===== config.mk =====
export PLATFORM = asap7
export DESIGN_NAME = ecc_link_tx
export DESIGN_NICKNAME = d
export VERILOG_FILES = /design/src/rtl/ecc_link_tx.sv
export SDC_FILE = /design/constraint.sdc
export NUM_CORES = 1
export LEC_CHECK = 0
export ABC_AREA = 1
export BUFFER_PORTS_ARGS = -buffer_cell BUFx2_ASAP7_75t_R
export CAP_MARGIN = 40
export CORE_MARGIN = 1
export CORE_UTILIZATION = 35
export CORNER = BC
export CTS_CLUSTER_DIAMETER = 50
export DETAILED_ROUTE_END_ITERATION = 10
export PLACE_DENSITY = 0.51
export SYNTH_ARGS = -nofsm -noshare
export SYNTH_HDL_FRONTEND = slang
export SYNTH_SLANG_ARGS = --single-unit

===== constraint.sdc =====
# times in ps, capacitances in fF
create_clock -name clk -period 642 [get_ports clk]
set_input_delay 64.2 -clock clk [delete_from_list [all_inputs] [get_ports clk]]
set_output_delay 64.2 -clock clk [all_outputs]
set_load 10 [all_outputs]

===== src/rtl/ecc_link_tx.sv =====
// ecc_link_tx: transmit end of the ECC-protected link.
// Encodes 32-bit words into 39-bit SEC-DED frames, buffers them in a
// small FIFO and serializes each frame LSB-first as five 8-bit beats
// framed by SOP/EOP. An optional single-bit injection hook corrupts a
// chosen frame bit so the receiver's decoder can be exercised.
module ecc_link_tx #(
   parameter int DEPTH = 4,
   parameter int CNT_W = 16
) (
   input  logic                     clk,
   input  logic                     rst_n,
   input  logic                     valid_in,
   input  logic [31:0]              data_in,
   output logic                     ready_in,
   input  logic                     inj_en,
   input  logic [5:0]               inj_pos,
   output logic                     tx_valid,
   input  logic                     tx_ready,
   output logic [7:0]               tx_data,
   output logic                     tx_sop,
   output logic                     tx_eop,
   output logic [$clog2(DEPTH):0]   fifo_level,
   output logic [CNT_W-1:0]         frames_sent
);

   localparam int PTR_W = $clog2(DEPTH);
   localparam int LVL_W = PTR_W + 1;

   typedef enum logic {
      IDLE,
      SEND
   } state_t;

   logic [38:0]      r_mem [DEPTH];
   logic [PTR_W-1:0] r_wrPtr;
   logic [PTR_W-1:0] r_rdPtr;
   logic [LVL_W-1:0] r_count;
   state_t           r_state;
   state_t           w_nextState;
   logic [39:0]      r_shift;
   logic [2:0]       r_beat;
   logic [CNT_W-1:0] r_sent;

   logic [38:0]      w_frame;
   logic             w_push;
   logic             w_pop;
   logic             w_notEmpty;
   logic             w_beatAcc;
   logic             w_frameDone;

   // Hamming(38,32) plus overall parity; data bits fill every
   // non-power-of-two position 3..38, check bit i covers positions with bit i set.
   function automatic logic [38:0] encode(input logic [31:0] d);
      logic [38:0] cw;
      logic [5:0]  h;
      int          k;
      cw = '0;
      h  = '0;
      k  = 0;
      for (int p = 1; p <= 38; p++) begin
         if ((p & (p - 1)) != 0) begin
            cw[p] = d[k];
            k++;
         end
      end
      for (int i = 0; i < 6; i++) begin
         for (int p = 1; p <= 38; p++) begin
            if (((p >> i) & 1) != 0) begin
               h[i] = h[i] ^ cw[p];
            end
         end
      end
      return {^{d, h}, h, d};
   endfunction

   assign ready_in    = (r_count != LVL_W'(DEPTH));
   assign w_push      = valid_in && ready_in;
   assign w_notEmpty  = (r_count != '0);
   assign fifo_level  = r_count;
   assign frames_sent = r_sent;

   assign tx_valid = (r_state == SEND);
   assign tx_data  = (r_state == SEND) ? r_shift[7:0] : 8'h00;
   assign tx_sop   = (r_state == SEND) && (r_beat == 3'd0);
   assign tx_eop   = (r_state == SEND) && (r_beat == 3'd4);

   // Encode the incoming word and apply the optional single-bit corruption.
   always_comb begin
      w_frame = encode(data_in);
      if (inj_en && (inj_pos <= 6'd38)) begin
         w_frame[inj_pos] = ~w_frame[inj_pos];
      end
   end

   // Frame storage; contents need no reset because the count guards reads.
   always_ff @(posedge clk) begin
      if (w_push) begin
         r_mem[r_wrPtr] <= w_frame;
      end
   end

   // FIFO pointers and occupancy; push and pop together leave the level unchanged.
   always_ff @(posedge clk or negedge rst_n) begin
      if (!rst_n) begin
         r_wrPtr <= '0;
         r_rdPtr <= '0;
         r_count <= '0;
      end else begin
         if (w_push) begin
            r_wrPtr <= r_wrPtr + PTR_W'(1);
         end
         if (w_pop) begin
            r_rdPtr <= r_rdPtr + PTR_W'(1);
         end
         case ({w_push, w_pop})
            2'b10:   r_count <= r_count + LVL_W'(1);
            2'b01:   r_count <= r_count - LVL_W'(1);
            default: r_count <= r_count;
         endcase
      end
   end

   // Serializer next-state: load from FIFO when idle, chain frames back-to-back.
   always_comb begin
      w_nextState = r_state;
      w_pop       = 1'b0;
      w_beatAcc   = 1'b0;
      w_frameDone = 1'b0;
      case (r_state)
         IDLE: begin
            if (w_notEmpty) begin
               w_pop       = 1'b1;
               w_nextState = SEND;
            end
         end
         SEND: begin
            if (tx_ready) begin
               w_beatAcc = 1'b1;
               if (r_beat == 3'd4) begin
                  w_frameDone = 1'b1;
                  if (w_notEmpty) begin
                     w_pop = 1'b1;
                  end else begin
                     w_nextState = IDLE;
                  end
               end
            end
         end
         default: w_nextState = IDLE;
      endcase
   end

   // Serializer state, shift register, beat index and sent-frame counter.
   always_ff @(posedge clk or negedge rst_n) begin
      if (!rst_n) begin
         r_state <= IDLE;
         r_shift <= '0;
         r_beat  <= '0;
         r_sent  <= '0;
      end else begin
         r_state <= w_nextState;
         if (w_pop) begin
            r_shift <= {1'b0, r_mem[r_rdPtr]};
            r_beat  <= '0;
         end else if (w_frameDone) begin
            r_shift <= '0;
            r_beat  <= '0;
         end else if (w_beatAcc) begin
            r_shift <= {8'h00, r_shift[39:8]};
            r_beat  <= r_beat + 3'd1;
         end
         if (w_frameDone) begin
            r_sent <= r_sent + CNT_W'(1);
         end
      end
   end

endmodule


# --- After elaboration in Yosys (flattened, before gate mapping) ---
# Memory sizes are Yosys's and may differ from the RTL's.
# Cells that the tools add are included.
word_totals:
  ff_bits: 67
  mem_bits_rw: 156
  out_inout_bits: 31
  elab_cells: 145
  n_memories: 1
classes:
  n_addsub: 6
  order_cmp: 3
  n_eq_ne: 4
  mux: 28
  n_bitwise: 86
  reduce_logical: 10
memory_table:
  columns: ["name", "words", "word_bits", "rd", "rd_ports_with_merged_regs", "wr", "line_no", "rtl"]
  rows:
  - ["r_mem", 4, 39, 1, 0, 1, "34", "logic [38:0] r_mem [DEPTH];"]
op_table:
  columns: ["op", "count"]
  rows:
  - ["40-bit 2-to-1 mux", 3]
  - ["1-bit bitwise XOR", 84]
  - ["39-bit bitwise mux", 1]
  - ["39-bit 2-to-1 mux", 1]
  - ["38-bit XOR reduction", 1]
  - ["16-bit by 1-bit adder with 16-bit output, second input constant", 1]
  - ["1-bit 2-to-1 mux", 14]
  - ["3-bit 2-to-1 mux", 3]
  - ["8-bit 2-to-1 mux", 1]
  - ["6-bit by 7-bit less-than comparator with 1-bit output, second input constant", 1]
  - ["3-bit by 1-bit adder with 3-bit output, second input constant", 2]
  - ["1-bit binary-select mux with 6-bit select", 1]
  - ["1-bit demux with 6-bit select", 1]
  - ["6-bit by 1-bit greater-or-equal comparator with 1-bit output, second input constant", 1]
  - ["6-bit <= comparator, second input constant", 1]
  - ["3-bit case mux with 2 select lines", 1]
  - ["3-bit nonzero test", 2]
  - ["1-bit logical AND", 5]
  - ["2-bit by 1-bit adder with 2-bit output, second input constant", 2]
  - ["1-bit case mux with 2 select lines", 2]
  - ["3-bit equality test, second input constant", 1]
  - ["3-bit logical NOT", 1]
  - ["3-bit != test, second input constant", 1]
  - ["3-bit by 1-bit subtractor with 3-bit output, second input constant", 1]
  - ["other kinds (4)", 5]

# --- Logic depth before layout (Yosys ltp) ---
# Gate-level depths: netlist of the first run.
depth:
  word_depth: 23
  mapped_depth: 17

# --- Worst setup path before layout of the first run ---
# No wires, ideal clock.
synth_path:
  path_type: "input to register"
  startpoint: "in data_in[25]"
  endpoint: "mem r_mem[0][21]"
  setup_ps: 14.7
  arrival_time_ps: 326.2
  t_required_ps: 627.3
  setup_slack_ps: 301.1
  cell_stages: 14
  path_buffers: 2
  path_cell_list: "XOR2x2 XOR2x2 XNOR2x2 XOR2x2 XOR2x2 AOI21x1 NOR2x1 AOI21x1 NOR2x1 AOI21x1 BUFx6f BUFx6f AOI21x1 AOI21x1"
synth_via:
  elab_chain_cells: 10
synth_lines:
  columns: ["element", "line_no", "rtl"]
  rows:
  - ["start, declared", "13", "input logic [31:0] data_in,"]
  - ["1-bit bitwise XOR (4 in a row)", "69", "h[i] = h[i] ^ cw[p];"]
  - ["38-bit XOR reduction", "73", "return {^{d, h}, h, d};"]
  - ["1-bit binary-select mux with 6-bit select *", "91", "w_frame[inj_pos] = ~w_frame[inj_pos];"]
  - ["1-bit 2-to-1 mux (not written as such) *", "91", null]
  - ["1-bit NOT *", "91", null]
  - ["39-bit bitwise mux *", "91", null]
  - ["39-bit 2-to-1 mux *", "90", "if (inj_en && (inj_pos <= 6'd38)) begin"]
  - ["end, declared", "34", null]
# Mark *: on every way between the ends. The rest lies on a longest branch, timed or not. The select of a mux whose other input is x is not followed.

# --- Final worst setup path of the first run ---
layout_path:
  startpoint: "reg r_state (netlist: tx_valid)"
  endpoint: "reg r_shift[14]"
layout_via:
  elab_chain_cells: 3
layout_lines:
  columns: ["element", "line_no", "rtl"]
  rows:
  - ["start, declared", "38", "state_t r_state;"]
  - ["start signal, assigned", "161", "r_state <= w_nextState;"]
  - ["1-bit NOT or 1-bit 2-to-1 mux (tied branches)", null, null]
  - ["1-bit case mux with 2 select lines or 40-bit 2-to-1 mux (tied branches)", "129, 165", null]
  - ["3-bit nonzero test (no line) or 40-bit 2-to-1 mux (tied branches)", null, null]
  - ["end signal, assigned", "163", "r_shift <= {1'b0, r_mem[r_rdPtr]};"]
  - ["end signal, assigned", "169", "r_shift <= {8'h00, r_shift[39:8]};"]
  - ["end, declared", "40", "logic [39:0] r_shift;"]
# Several ways; a longest one is shown, not always the timed one.
# A chain may end at the register's enable or synchronous reset.

==> results of run 1 <==
[through the flow]
stage,hold slack (ps),instances
after floorplan,36.3,1628
after global placement,37.5,1798
after detailed placement,37.8,1803
after CTS,11.9,1827
after global routing,11.1,1828
final,14.2,1828
[cells by family (layout without fill, tap and decap cells)]
kind of cell,Yosys count,count (layout)
flops,222,222
compound gates,523,523
buf+inv,332,358
simple gates,376,376
other cells,1,66
xor+xnor,109,109
[cell type report]
class / instances / area, sq um
timing repair buffer: 91 / 8.24
tie: 66 / 2.89
sequential: 222 / 70.5
clock inverter: 1 / 0.0437
inverter: 243 / 10.7
multi-input combinational: 1008 / 107
fill: 2732 / 343
clock buffer: 23 / 5.45
tap: 174 / 5.07
[sequential cells by signal, summed over array words and instances, names as in the netlist]
signal,cells
frames_sent,16
fifo_level,3
tx_valid,1
r_wrPtr,2
r_mem,156
r_beat,3
r_rdPtr,2
r_shift,39
[how the worst max path moves through the flow]
stage                            from            to
after floorplan           data_in[25]  r_mem[0][21]
after global placement    data_in[15]  r_mem[2][37]
after detailed placement  data_in[15]  r_mem[3][28]
after CTS                    tx_valid    r_shift[3]
after global routing         tx_valid   r_shift[10]
final                        tx_valid   r_shift[14]
[per-layer routing]
layer	vias to the layer above	wire (um)	GRT usage [%]
M7	-	0	0
M6	0	0	0
M5	0	53	1.07
M4	38	236	1.25
M3	423	2080	16.3
M2	7158	1990	20.6
M1	5094	-	-
[power by group through the flow]
stage          logic, uW  registers [uW]  clock network [uW]
2_1_floorplan       1480            1110                   0
3_3_place_gp        1620            1140                   0
3_5_place_dp        1650            1130                   0
4_1_cts             1650            1110                 427
5_1_grt             1730            1120                 442
6_report            1640            1110                 419
[worst register-to-register path, stage by stage, from the launching register on]
cell and delay, ps:
DFFASRHQNx1_ASAP7_75t_R 79, NAND2x1_ASAP7_75t_R 27, AND2x2_ASAP7_75t_R 61, INVx1_ASAP7_75t_R 92, BUFx3_ASAP7_75t_R 56, AOI22x1_ASAP7_75t_R 27
[cells in the final DEF, fill, tap and decap left out, types with 2 or more instances in the layout]
cell                     instances
AND3x2_ASAP7_75t_R               2
XNOR2x2_ASAP7_75t_R             15
NAND2x1_ASAP7_75t_R             46
BUFx3_ASAP7_75t_R                6
AND5x1_ASAP7_75t_R               6
AND3x1_ASAP7_75t_R              23
DFFHQNx1_ASAP7_75t_R           156
XOR2x1_ASAP7_75t_R               2
DFFASRHQNx1_ASAP7_75t_R         66
TIEHIx1_ASAP7_75t_R             66
AND2x2_ASAP7_75t_R              45
AND4x1_ASAP7_75t_R               5
BUFx2_ASAP7_75t_R               77
AO21x1_ASAP7_75t_R             200
BUFx16f_ASAP7_75t_R             15
NOR3x1_ASAP7_75t_R               2
BUFx8_ASAP7_75t_R                3
NOR2x1_ASAP7_75t_R             236
BUFx6f_ASAP7_75t_R               8
NAND3x1_ASAP7_75t_R              5
AOI21x1_ASAP7_75t_R            217
BUFx4f_ASAP7_75t_R               2
OA21x2_ASAP7_75t_R              37
AO22x1_ASAP7_75t_R               4
OR4x1_ASAP7_75t_R                2
OR5x1_ASAP7_75t_R                2
INVx1_ASAP7_75t_R              242
AOI22x1_ASAP7_75t_R             38
OAI21x1_ASAP7_75t_R             26
XOR2x2_ASAP7_75t_R              92
==> results list, run 1 <==
- The run finished with clean final reports.
- Unrepaired setup endpoints after global routing: false
- Synthesis inferred roughly 220 register bits.
- Pwr Total: 3170 uW
* Top-area cell type share of the netlist area: 23.3%
* Effective utilization at floorplan: 35.3%
- For this run, the slowest stage of the critical path takes 86 ps.
- Post-synthesis simple-gate area fraction: 17.3%
- Category of the worst setup path capture point: flop
* Share of async-settable or async-resettable flops after synthesis: 29.7%
- The hold violation total from the final report was 0.
- During placement, the flow inserted port buffers numbering 73.
- By area the synthesized netlist is led by DFFHQNx1_ASAP7_75t_R 23%, AOI21x1_ASAP7_75t_R 13%, DFFASRHQNx1_ASAP7_75t_R 13%, NOR2x1_ASAP7_75t_R 11%, AO21x1_ASAP7_75t_R 9.0%.
* Category of cells accounting for the largest share of critical-path delay: buffers and inverters
- Hold crit path type: input pin to async pin
- Power share of the clock group: about an eighth
* Via/cell ratio: 6.95
- Net switching is approximately two fifths of the power.
* Hold bufs inserted after CTS: 0
* Critical path data arrival time: 405 ps
- CTS tree: done
- Sequential-to-total area share from yosys stat: 36.2%
- Launching point of the worst reg2reg path: tx_valid
* Reg2Reg Capture Point: r_shift[14]
- Routability-driven placement finished with a final weighted congestion of between 0.5 and 0.6.
* Share of cells above drive strength 1: 18.7%
- Standard cell with the maximum stage delay on the critical path: INVx1_ASAP7_75t_R
- Summing the areas of all compound-gate instances in the mapped netlist gives 28.6% of the synthesized area.
- CP cell instances: NAND2x1, AND2x2, INVx1, BUFx3, AOI22x1
- At the later pin of the worst-skew pair, clock insertion delay measures between 60 and 70 ps.
- Overall routing resource usage: under 10%
- In this run, the number of DRC markers left after iteration 0 of detailed routing was 149.
- Among all cell types in the netlist, the one instantiated most often is INVx1_ASAP7_75t_R.
- Xor/xnor share of the synthesized area: under 10%
- Aggregate routed wire length: 4360 um
* Die X: 25.6 um
- Endpoint required time on the critical path: 687 ps
- The floorplan step defined a die boundary enclosing ~660 sq um.
- Cell internal power was estimated by the tool at 1890 uW.
- In this run the register-to-register setup slack is 282 ps.
- Final period util: 56.1%
- Core region area: between 500 and 600 sq um
* Final worst slack: 282 ps
- Power per standard cell area: 15100 nW/um^2
- Buffering stage count on the worst path with inverters included: 2
* Std cell rows: between 80 and 90
- Dividing the detail-routed wire length by the instance count gives roughly 2.4 um.
- Max capacitance violation total: 0
* Vias in the first global route: approximately 12000
* Boundary pin count: 74
- For the worst flop-to-flop path, the logic depth is 5.
- Clock slew seen by the registers of the worst setup and hold paths: 13 ps
- After Yosys synthesis, full adders, half adders and majority gates account for 0% of the synthesized area.
- CTS H-tree lvls: 1
* Transition at the pin with the smallest max-transition slack: 184 ps
- Each instance of the synthesized netlist takes up on average roughly 0.12 sq um.
- After synthesis, the largest family of logic cells by area is compound AO/OA/AOI/OAI gates.
* Half-perimeter wire length after placement: 2970 um
* Sum of overflow across all layers after global routing: 0
- Total via count in the routed design: 12713
- Antenna Nets Post-Route: 0
- The clock arrives with slightly below 6 ps of skew.
- Post-CTS setup buffer count: 0
- Number of gates resized after cts: 0
* Pre-CTS setup slack: 233 ps
- Startpoint kind of the worst setup timing path: flop
* Wire length of the first global-routing pass: approximately 6600 um
- Final design utilization: 38.0%
- TritonCTS Buffers: 14
- Along the worst path, the maximum fanout reaches 43.
* Count of TritonRoute iterations in the first routing pass: 3
* Chip Height: 25.6 um
- Total stage count of the critical path: 5
- Cell type contributing the most total cell area after synthesis: DFFHQNx1_ASAP7_75t_R
- Worst Path Class, Setup: flop to flop
* Cell area after layout: between 200 and 250 sq um
- Sequential cells burn roughly a third of the power.
- For this run, the number of Yosys warnings is 1.
- DRC errors left: 0
- Dpl cell area: 204 sq um
- Maximum number of pins on one net before global-route repair: 63
* Leakage power: 0.118 uW
- The mapped netlist covers between 150 and 200 sq um.
- The number of antenna diodes in the final layout is 0.
- Max VDD drop: 3.20 mV
* Pins Over Slew Limit: 0
* Relative contribution of combinational cells to total power: 51.8%
* Sum of negative setup slack: 0 ps
- The clock passes through at most 3 buffers.
- In this run the clock root is driven by a BUFx8_ASAP7_75t_R.
- Main flop type after synthesis: DFFHQNx1_ASAP7_75t_R
* Crit path time final: ~360 ps
- From synthesis to final layout, the design area changed by 7.72%.
- Final count of negative-setup-slack endpoints: 0
- Most used standard cells in the synthesized netlist: 242 x INVx1_ASAP7_75t_R, 236 x NOR2x1_ASAP7_75t_R, 217 x AOI21x1_ASAP7_75t_R
- Max-slew headroom: 42.6%
- Power spent charging and discharging nets: 1280 uW
* Clock Sinks: roughly 220
* Post-synthesis instance total: 1563
* Number of nets in the layout: 1689
- Number of distinct standard cells referenced by the synthesized netlist: 30
- Timing-limited maximum frequency: 2.78 GHz
Power figures use the tool's default switching activity.
==> run 2: changes to the inputs <==
==> constraint.sdc (replaced) <==
# times in ps, capacitances in fF
create_clock -name clk -period 350 [get_ports clk]
set_input_delay 35 -clock clk [delete_from_list [all_inputs] [get_ports clk]]
set_output_delay 35 -clock clk [all_outputs]
set_load 10 [all_outputs]
==> run 2 against run 1 <==
First-iteration DRC count rose by 21%. Critical path depth is 6 higher. Maximum frequency is 23% higher. Non-clock buffer count grew 28. Critical path type unchanged. Critical endpoint is now frames_sent[10]. Largest cell class unchanged.
==> results list, run 2 (synthesis gave the netlist of run 1 again) <==
- The run finished with clean final reports.
* Antenna Nets Post-Route: 0 (unchanged)
* Sum of overflow across all layers after global routing: 0 (unchanged)
* Chip Height: 25.6 um (unchanged)
* DRC errors left: 0 (unchanged)
- The buffering stage count on the worst path with inverters included came to 0 (-2).
* Maximum number of pins on one net before global-route repair: 79 (+25%)
- Power per standard cell area: 27700 nW/um^2 (+83%)
- Violation count after the first detailed-route iteration: 180 (+21%)
* Timing-limited maximum frequency: 3.41 GHz (+23%)
- Startpoint kind of the worst setup timing path: flop
- Max FFs per register: 156 (unchanged)
- The sequential group share of total power is 34.5% (-0.5 points).
- Max-slew headroom: 63.8% (+21 points)
- CP cell instances: AND2x2, AND3x1, AND3x1, NAND2x1, NOR2x1, AND2x2, NAND2x1, NOR2x1, AND3x1, AND3x1, XOR2x2
* Category of cells accounting for the largest share of critical-path delay: simple AND/OR/NAND/NOR gates
- The count of input and output buffers is 73 (unchanged).
* Setup slack of the most critical reg-to-reg path: 57 ps (-225 ps)
- Layout overhead on the synthesized area: 8.79%
- Final count of negative-setup-slack endpoints: 0 (unchanged)
- Aggregate routed wire length: 4510 um (+3.4%)
* Via/cell ratio: 6.95 (about the same)
* Transition at the pin with the smallest max-transition slack: 116 ps (-67.9 ps)
* Most prevalent standard cell on the critical path: AND3x1_ASAP7_75t_R
- End of the critical path: frames_sent[10]
* Clock insertion delay at the later pin of the skew report: 66 ps (+4 ps)
- Hold crit path type: input pin to async pin
- Largest fanout of any net on the critical path: 5 (-88%)
* Half-perimeter wire length after placement: 3170 um (+6.5%)
- The wire length the detailed router placed on M2 came to 2100 um (+5.2%).
* Category of the worst setup path capture point: flop
- The most critical setup path has its startpoint at r_beat[0].
- Critical path data arrival time: 345 ps (-59 ps)
- Total length of routed M4 wires: 278 um (+18%)
- Clock Sinks: 222 (unchanged)
- CTS tree: done
* Boundary pin count: 74 (unchanged)
- Power share of the clock group: 13.8% (+0.6 points)
- Pins Over Slew Limit: 0 (unchanged)
- Routability-driven placement congestion ratio: 0.559 (-0.52%)
- Most frequent standard cell in the layout excluding fill and tap cells: INVx1_ASAP7_75t_R
- Counting flops per register, the top entry is r_mem.
- The horizontal extent of the die is 25.6 um (unchanged).
- The number of gates resized after cts was 0 (unchanged).
* Effective utilization at floorplan: 35.3% (unchanged)
- The M3 wirelength from detailed routing is 2070 um (-0.39%).
* Share of cells above drive strength 1: 20.1% (+1.4 points)
- Number of nets in the layout: 1718 (+1.7%)
- In this run the critical register-to-register path is launched from r_beat[0].
- The post-layout minimum cycle time is 293 ps (-66.7 ps).
* Vias in the first global route: 11621 (+0.54%)
* Switching fraction of total power: 40.8% (+0.46 points)
- Max capacitance violation total: 0 (unchanged)
- Overall routing resource usage: 8.34% (+0.23 points)
- In this run the critical register-to-register path is captured at frames_sent[10].
* Wire length of the first global-routing pass: 6790 um (+2.7%)
- The net switching component of the power is 2400 uW (+87%).
* Total via count in the routed design: 12913 (+1.6%)
- The antenna diode count came to 0 (unchanged).
- Leakage power: 0.120 uW (+1.4%)
- TritonCTS Buffers: 15 (+1)
- The hold violation total from the final report was 0 (unchanged).
- Worst Path Class, Setup: flop to flop
- Internal power consumption: 3480 uW (+84%)
* Final period util: 83.8% (+28 points)
- Root buffer cell: BUFx8_ASAP7_75t_R
* Clock Skew: 7.73 ps (+1.96 ps)
- The instance count on the critical path is 11 (+6).
- Relative contribution of combinational cells to total power: 51.7% (about the same)
* Std cell rows: 87 (unchanged)
- The worst-case setup slack after placement was 11.9 ps (-221 ps).
- Slowest cell delay on critical path: 53 ps (-33 ps)
* Average detailed-routed wire length per instance: 2.42 um (+1.7%)
- The clock slew at the register clock pins of the worst setup and hold paths is 16 ps (+3 ps).
- Die footprint: 656 sq um (unchanged)
- The worst voltage drop across the vdd grid was 6.83 mV (+110%).
* FF-to-FF path depth: 11 (+6)
* Standard cell with the maximum stage delay on the critical path: DFFASRHQNx1_ASAP7_75t_R
- The sum of negative setup slack is 0 ps (unchanged).
* Highest-count cells in the layout ignoring fill and taps: 242 x INVx1_ASAP7_75t_R, 236 x NOR2x1_ASAP7_75t_R, 217 x AOI21x1_ASAP7_75t_R
- CTS H-tree lvls: 1 (unchanged)
- The number of buffers between clock root and the deepest sink came to 3 (unchanged).
- Setup repair after global routing left no endpoint under its margin.
- Endpoint required time on the critical path: 402 ps (-285 ps)
- Post-CTS setup buffer count: 0 (unchanged)
* Count of TritonRoute iterations in the first routing pass: 4 (+1)
* Final worst slack: 56.7 ps (-225 ps)
- The core area came to 553 sq um (unchanged).
-- run 2: cell type report --
class	instances	area, sq um
Tap cell	174	5.07
Inverter	243	10.7
Clock inverter	5	0.583
Sequential cell	222	70.5
Fill cell	2769	341
Tie cell	66	2.89
Multi-Input combinational cell	1008	107
Clock buffer	21	5.35
Timing Repair Buffer	119	9.89
-- run 2: repair_timing --
item                                    4_1_cts  5_1_grt
hold buffers                                  3        0
endpoints found under the setup margin        0        0
endpoints found under the hold margin        27        0
-- run 2: worst min-delay path by stage --
stage / start / endpoint / slack, ps / cells after the start
after floorplan: rst_n / fifo_level[0] / 18 / 0
after global placement: r_shift[34] / r_shift[34] / 38 / 1
after detailed placement: r_shift[33] / r_shift[33] / 38 / 1
after CTS: valid_in / r_wrPtr[1] / 2 / 3
after global routing: valid_in / r_wrPtr[1] / 2 / 3
final: rst_n / r_shift[22] / 3 / 3
-- run 2: per-layer routing --
metal  vias to the layer above  share of wire (%)  GRT usage [%]
M2                        7217                 47           22.0
M4                          42                6.2           1.17
M5                           0                1.4           1.17
M6                           0                  0              0
M7                           -                  0              0
M1                        5154                  -              -
M3                         500                 46           16.2
-- run 2: worst min-delay path: stages --
cell               delay, ps
BUFx2_ASAP7_75t_R         10
BUFx2_ASAP7_75t_R         12
BUFx2_ASAP7_75t_R         31
-- run 2: through the flow --
stage	utilization, %	area (sq um)	total power, uW	std cells	hold slack (ps)
6_report	38.4	212	5880	1858	3.06
5_1_grt	38.4	212	6110	1858	1.75
4_1_cts	38.4	212	5920	1858	1.68
3_5_place_dp	37.2	206	5110	1829	37.6
3_3_place_gp	37.2	206	5100	1829	37.6
2_1_floorplan	-	198	4750	1628	18.1
-- run 2: power groups by stage --
stage	Clock, uW	Sequential [uW]	Combinational, uW
after global placement	0	2060	3030
after global routing	854	2060	3200
after detailed placement	0	2060	3040
after floorplan	0	2030	2720
after CTS	827	2030	3060
final	813	2030	3040
==> run 3: changes to the inputs <==
==> constraint.sdc (replaced) <==
# times in ps, capacitances in fF
create_clock -name clk -period 270 [get_ports clk]
set_input_delay 27 -clock clk [delete_from_list [all_inputs] [get_ports clk]]
set_output_delay 27 -clock clk [all_outputs]
set_load 10 [all_outputs]
==> run 3 against run 2 <==
Critical path depth rose by 3. Combinational power rose by 34%. Total power rose by 31%. Core utilization rose by 1.4 points. Sequential power rose by 29%. Register-to-register slack got worse by 47 ps. Cell count rose by 4.3%. First-iteration DRC count fell by 3.9%. Critical endpoint is now r_mem[2][23]. Sequential share of layout area fell by 1.2 points. Global-route usage fell by 0.38 points. Via count rose by 0.73%. Clock power rose by 25%.
==> results list, run 3 (synthesis gave the netlist of run 1 again) <==
- Sum of overflow across all layers after global routing: 0 (unchanged)
* Layout overhead on the synthesized area: 12.9%
* DRC errors left: 0 (unchanged)
* Max-slew headroom: 62.6% (-1.3 points)
* Most frequent standard cell in the layout excluding fill and tap cells: INVx1_ASAP7_75t_R
- The horizontal extent of the die came to 25.6 um (unchanged).
- The count of input and output buffers is 73 (unchanged).
- The largest net degree at the start of global routing is 79 (unchanged).
- The post-DP HPWL is 3130 um (-1.1%).
- Slowest cell delay on critical path: 29 ps (-24 ps)
- The overall global routing resource usage is 7.97% (-0.38 points).
* Pins Over Slew Limit: 0 (unchanged)
- Cell area after layout: 220 sq um (+3.7%)
* Endpoint required time on the critical path: 318 ps (-84 ps)
- The total placed instance area is 214 sq um (+3.9%).
* Die footprint: 656 sq um (unchanged)
- The detail-routed net length per standard cell was 2.22 um (-8.6%).
- Root buffer cell: BUFx8_ASAP7_75t_R
- The worst path in the final design needs a cycle of 265 ps, including I/O delays and setup.
* Share of cells above drive strength 1: 24.1% (+4.0 points)
- Clock Skew: 6.13 ps (-1.61 ps)
* Antenna Nets Post-Route: 0 (unchanged)
* Pre-CTS setup slack: -55.2 ps (-67.1 ps)
- Chip Height: 25.6 um (unchanged)
- The number of buffers between clock root and the deepest sink came to 3 (unchanged).
- Reg with most FFs: r_mem
- Hold crit path type: input pin to async pin
* Standard cell with the maximum stage delay on the critical path: XNOR2x2_ASAP7_75t_R
- The worst setup path is captured at a flop.
- Wire length of the first global-routing pass: 6600 um (-2.8%)
- Multi-input combinational cell area: 107 sq um (+0.29%)
- Clock Sinks: 222 (unchanged)
- The cell count after placement was 1907 (+4.3%).
* Area occupied by registers: 70.5 sq um (unchanged)
- The total iterations of the first detailed-routing run is 4 (unchanged).
* Core region area: 553 sq um (unchanged)
- Fill cell total of the finished layout: 2795 (+0.94%)
- Most prevalent standard cell on the critical path: XOR2x2_ASAP7_75t_R
- Boundary pin count: 74 (unchanged)
- The worst path uses around 100% of the clock period.
* Sum of negative setup slack: 0 ps (unchanged)
- Timing-limited maximum frequency: between 3 and 4 GHz
- The flow ran to the end, and the final reports show no timing, DRC or antenna violations.
* Category of cells accounting for the largest share of critical-path delay: XOR/XNOR gates
* Final worst slack: 4.59 ps (-52.1 ps)
- The starting utilization of the core area was 35.3% (unchanged).
- Critical path data arrival time: 314 ps (-32 ps)
* N_diodes: 0 (unchanged)
- Startpoint kind of the worst setup timing path: input pin
- The number of global-route vias before repair came to 11953 (+2.9%).
- The hold violation total from the final report is 0 (unchanged).
* Std cell rows: 87 (unchanged)
- The wire length the detailed router placed on M2 came to 1950 um (-7.1%).
- Aggregate routed wire length: 4290 um (-4.7%)
- CTS tree: done
* Clock slew seen by the registers of the worst setup and hold paths: 13 ps (-3 ps)
* Unrepaired setup endpoints after global routing: false
- The number of endpoints failing setup at the final stage is 0 (unchanged).
* Highest-count cells in the layout ignoring fill and taps: 238 x INVx1_ASAP7_75t_R, 236 x NOR2x1_ASAP7_75t_R, 217 x AOI21x1_ASAP7_75t_R
- Number of non-filler instances in the completed layout: 1937 (+4.3%)
- Leakage power: 0.126 uW (+5.6%)
- The number of nets in the final layout was 1798 (+4.7%).
- The mean number of vias per cell was 6.72 (-3.4%).
- Buffering stage count on the worst path with inverters included: 2 (+2)
- The total M4 wirelength after detailed routing is 251 um (-9.7%).
- CP cell instances: BUFx2, XOR2x2, XOR2x2, XOR2x2, XOR2x2, XNOR2x2, XOR2x2, NAND2x1, AOI21x1, NOR2x1, AOI21x1, BUFx6f, AOI21x1, AOI21x1
- TritonCTS Buffers: 14 (-1)
- The max-cap check violation count came to 0 (unchanged).
- Transition at the pin with the smallest max-transition slack: 120 ps (+4.05 ps)
* Largest fanout of any net on the critical path: 22 (+17)
- Max VDD drop: 7.98 mV (+17%)
* CTS H-tree lvls: 1 (unchanged)
* Worst Path Class, Setup: input pin to flop
- Violation count after the first detailed-route iteration: 173 (-3.9%)
* Routability-driven placement congestion ratio: 0.560 (+0.25%)
- The M3 wirelength from detailed routing is 2050 um (-1.1%).
- Total via count in the routed design: 13007 (+0.73%)
* Clock insertion delay at the later pin of the skew report: 64 ps (-3 ps)
- Power per standard cell area: 35100 nW/um^2 (+27%)
- Max FFs per register: 156 (unchanged)
==> run 3: cell types whose count changed in the layout (fill, tap and decap cells not counted), moves of 2 or more <==
| cell | change |
|---|---|
| BUFx4f_ASAP7_75t_R | -3 |
| INVx2_ASAP7_75t_R | +4 |
| BUFx2_ASAP7_75t_R | +2 |
| AND3x1_ASAP7_75t_R | -3 |
| INVx3_ASAP7_75t_R | +2 |
| BUFx6f_ASAP7_75t_R | +14 |
| INVx1_ASAP7_75t_R | -4 |
| AND3x4_ASAP7_75t_R | +2 |
| BUFx3_ASAP7_75t_R | +66 |
==> run 3: metal layers <==
metal | track usage [%] | vias to the layer above | share of wire (%)
M5 | 1.05 | 0 | 1.1
M3 | 16.1 | 432 | 48
M1 | - | 5314 | -
M6 | 0 | 0 | 0
M4 | 1.33 | 35 | 5.8
M2 | 20.1 | 7226 | 45
M7 | 0 | - | 0
==> run 3: final cells by class <==
class                   count  area share, %
tie cells                  66           1.31
clock buffers              20           2.44
clock inverters             4          0.126
inverters                 243           4.88
repair buffers            200           8.08
multi-input cells        1008           48.8
well taps                 174           2.31
flip-flops and latches    222           32.0
==> run 3: timing repair <==
| action | in CTS | in global routing |
|---|---|---|
| setup buffers | 0 | 2 |
| resized for setup | 0 | 1 |
| endpoints found under the setup margin | 0 | 2 |
| endpoints found under the hold margin | 19 | 0 |
| hold buffers | 4 | 0 |
==> run 3: path summary, 6_finish.rpt <==
path | startpoint | end | slack (ps) | depth (start not counted)
worst max-delay path | data_in[6] | r_mem[2][23] | 5 | 14
worst max register to register | r_beat[1] | frames_sent[10] | 10 | 11
worst min register to register | r_shift[32] | r_shift[32] | 38 | 1
max in group asynchronous | rst_n | r_shift[28] | 234 | 4
min in group clk | tx_ready | tx_valid | 6 | 5
worst min-delay path | rst_n | fifo_level[0] | 4 | 4
==> run 3: where the power goes <==
part           internal (uW)  total, uW  switching, uW
Combinational           1790       4080           2290
Sequential              2270       2620            347
Clock                    561       1020            456
==> run 3: tightest hold or removal path, cell delays in order <==
cell and delay [ps]:
BUFx2_ASAP7_75t_R 10, BUFx2_ASAP7_75t_R 12, BUFx2_ASAP7_75t_R 14, BUFx3_ASAP7_75t_R 25
==> run 3: through the flow <==
step / total power [uW] / util, % / hold slack, ps
6_report: 7720 / 39.8 / 3.96
5_1_grt: 8030 / 39.8 / 0.507
2_1_floorplan: 6170 / - / 10.1
4_1_cts: 7770 / 39.8 / 1.47
3_3_place_gp: 6730 / 38.7 / 37.0
3_5_place_dp: 6760 / 38.7 / 36.5
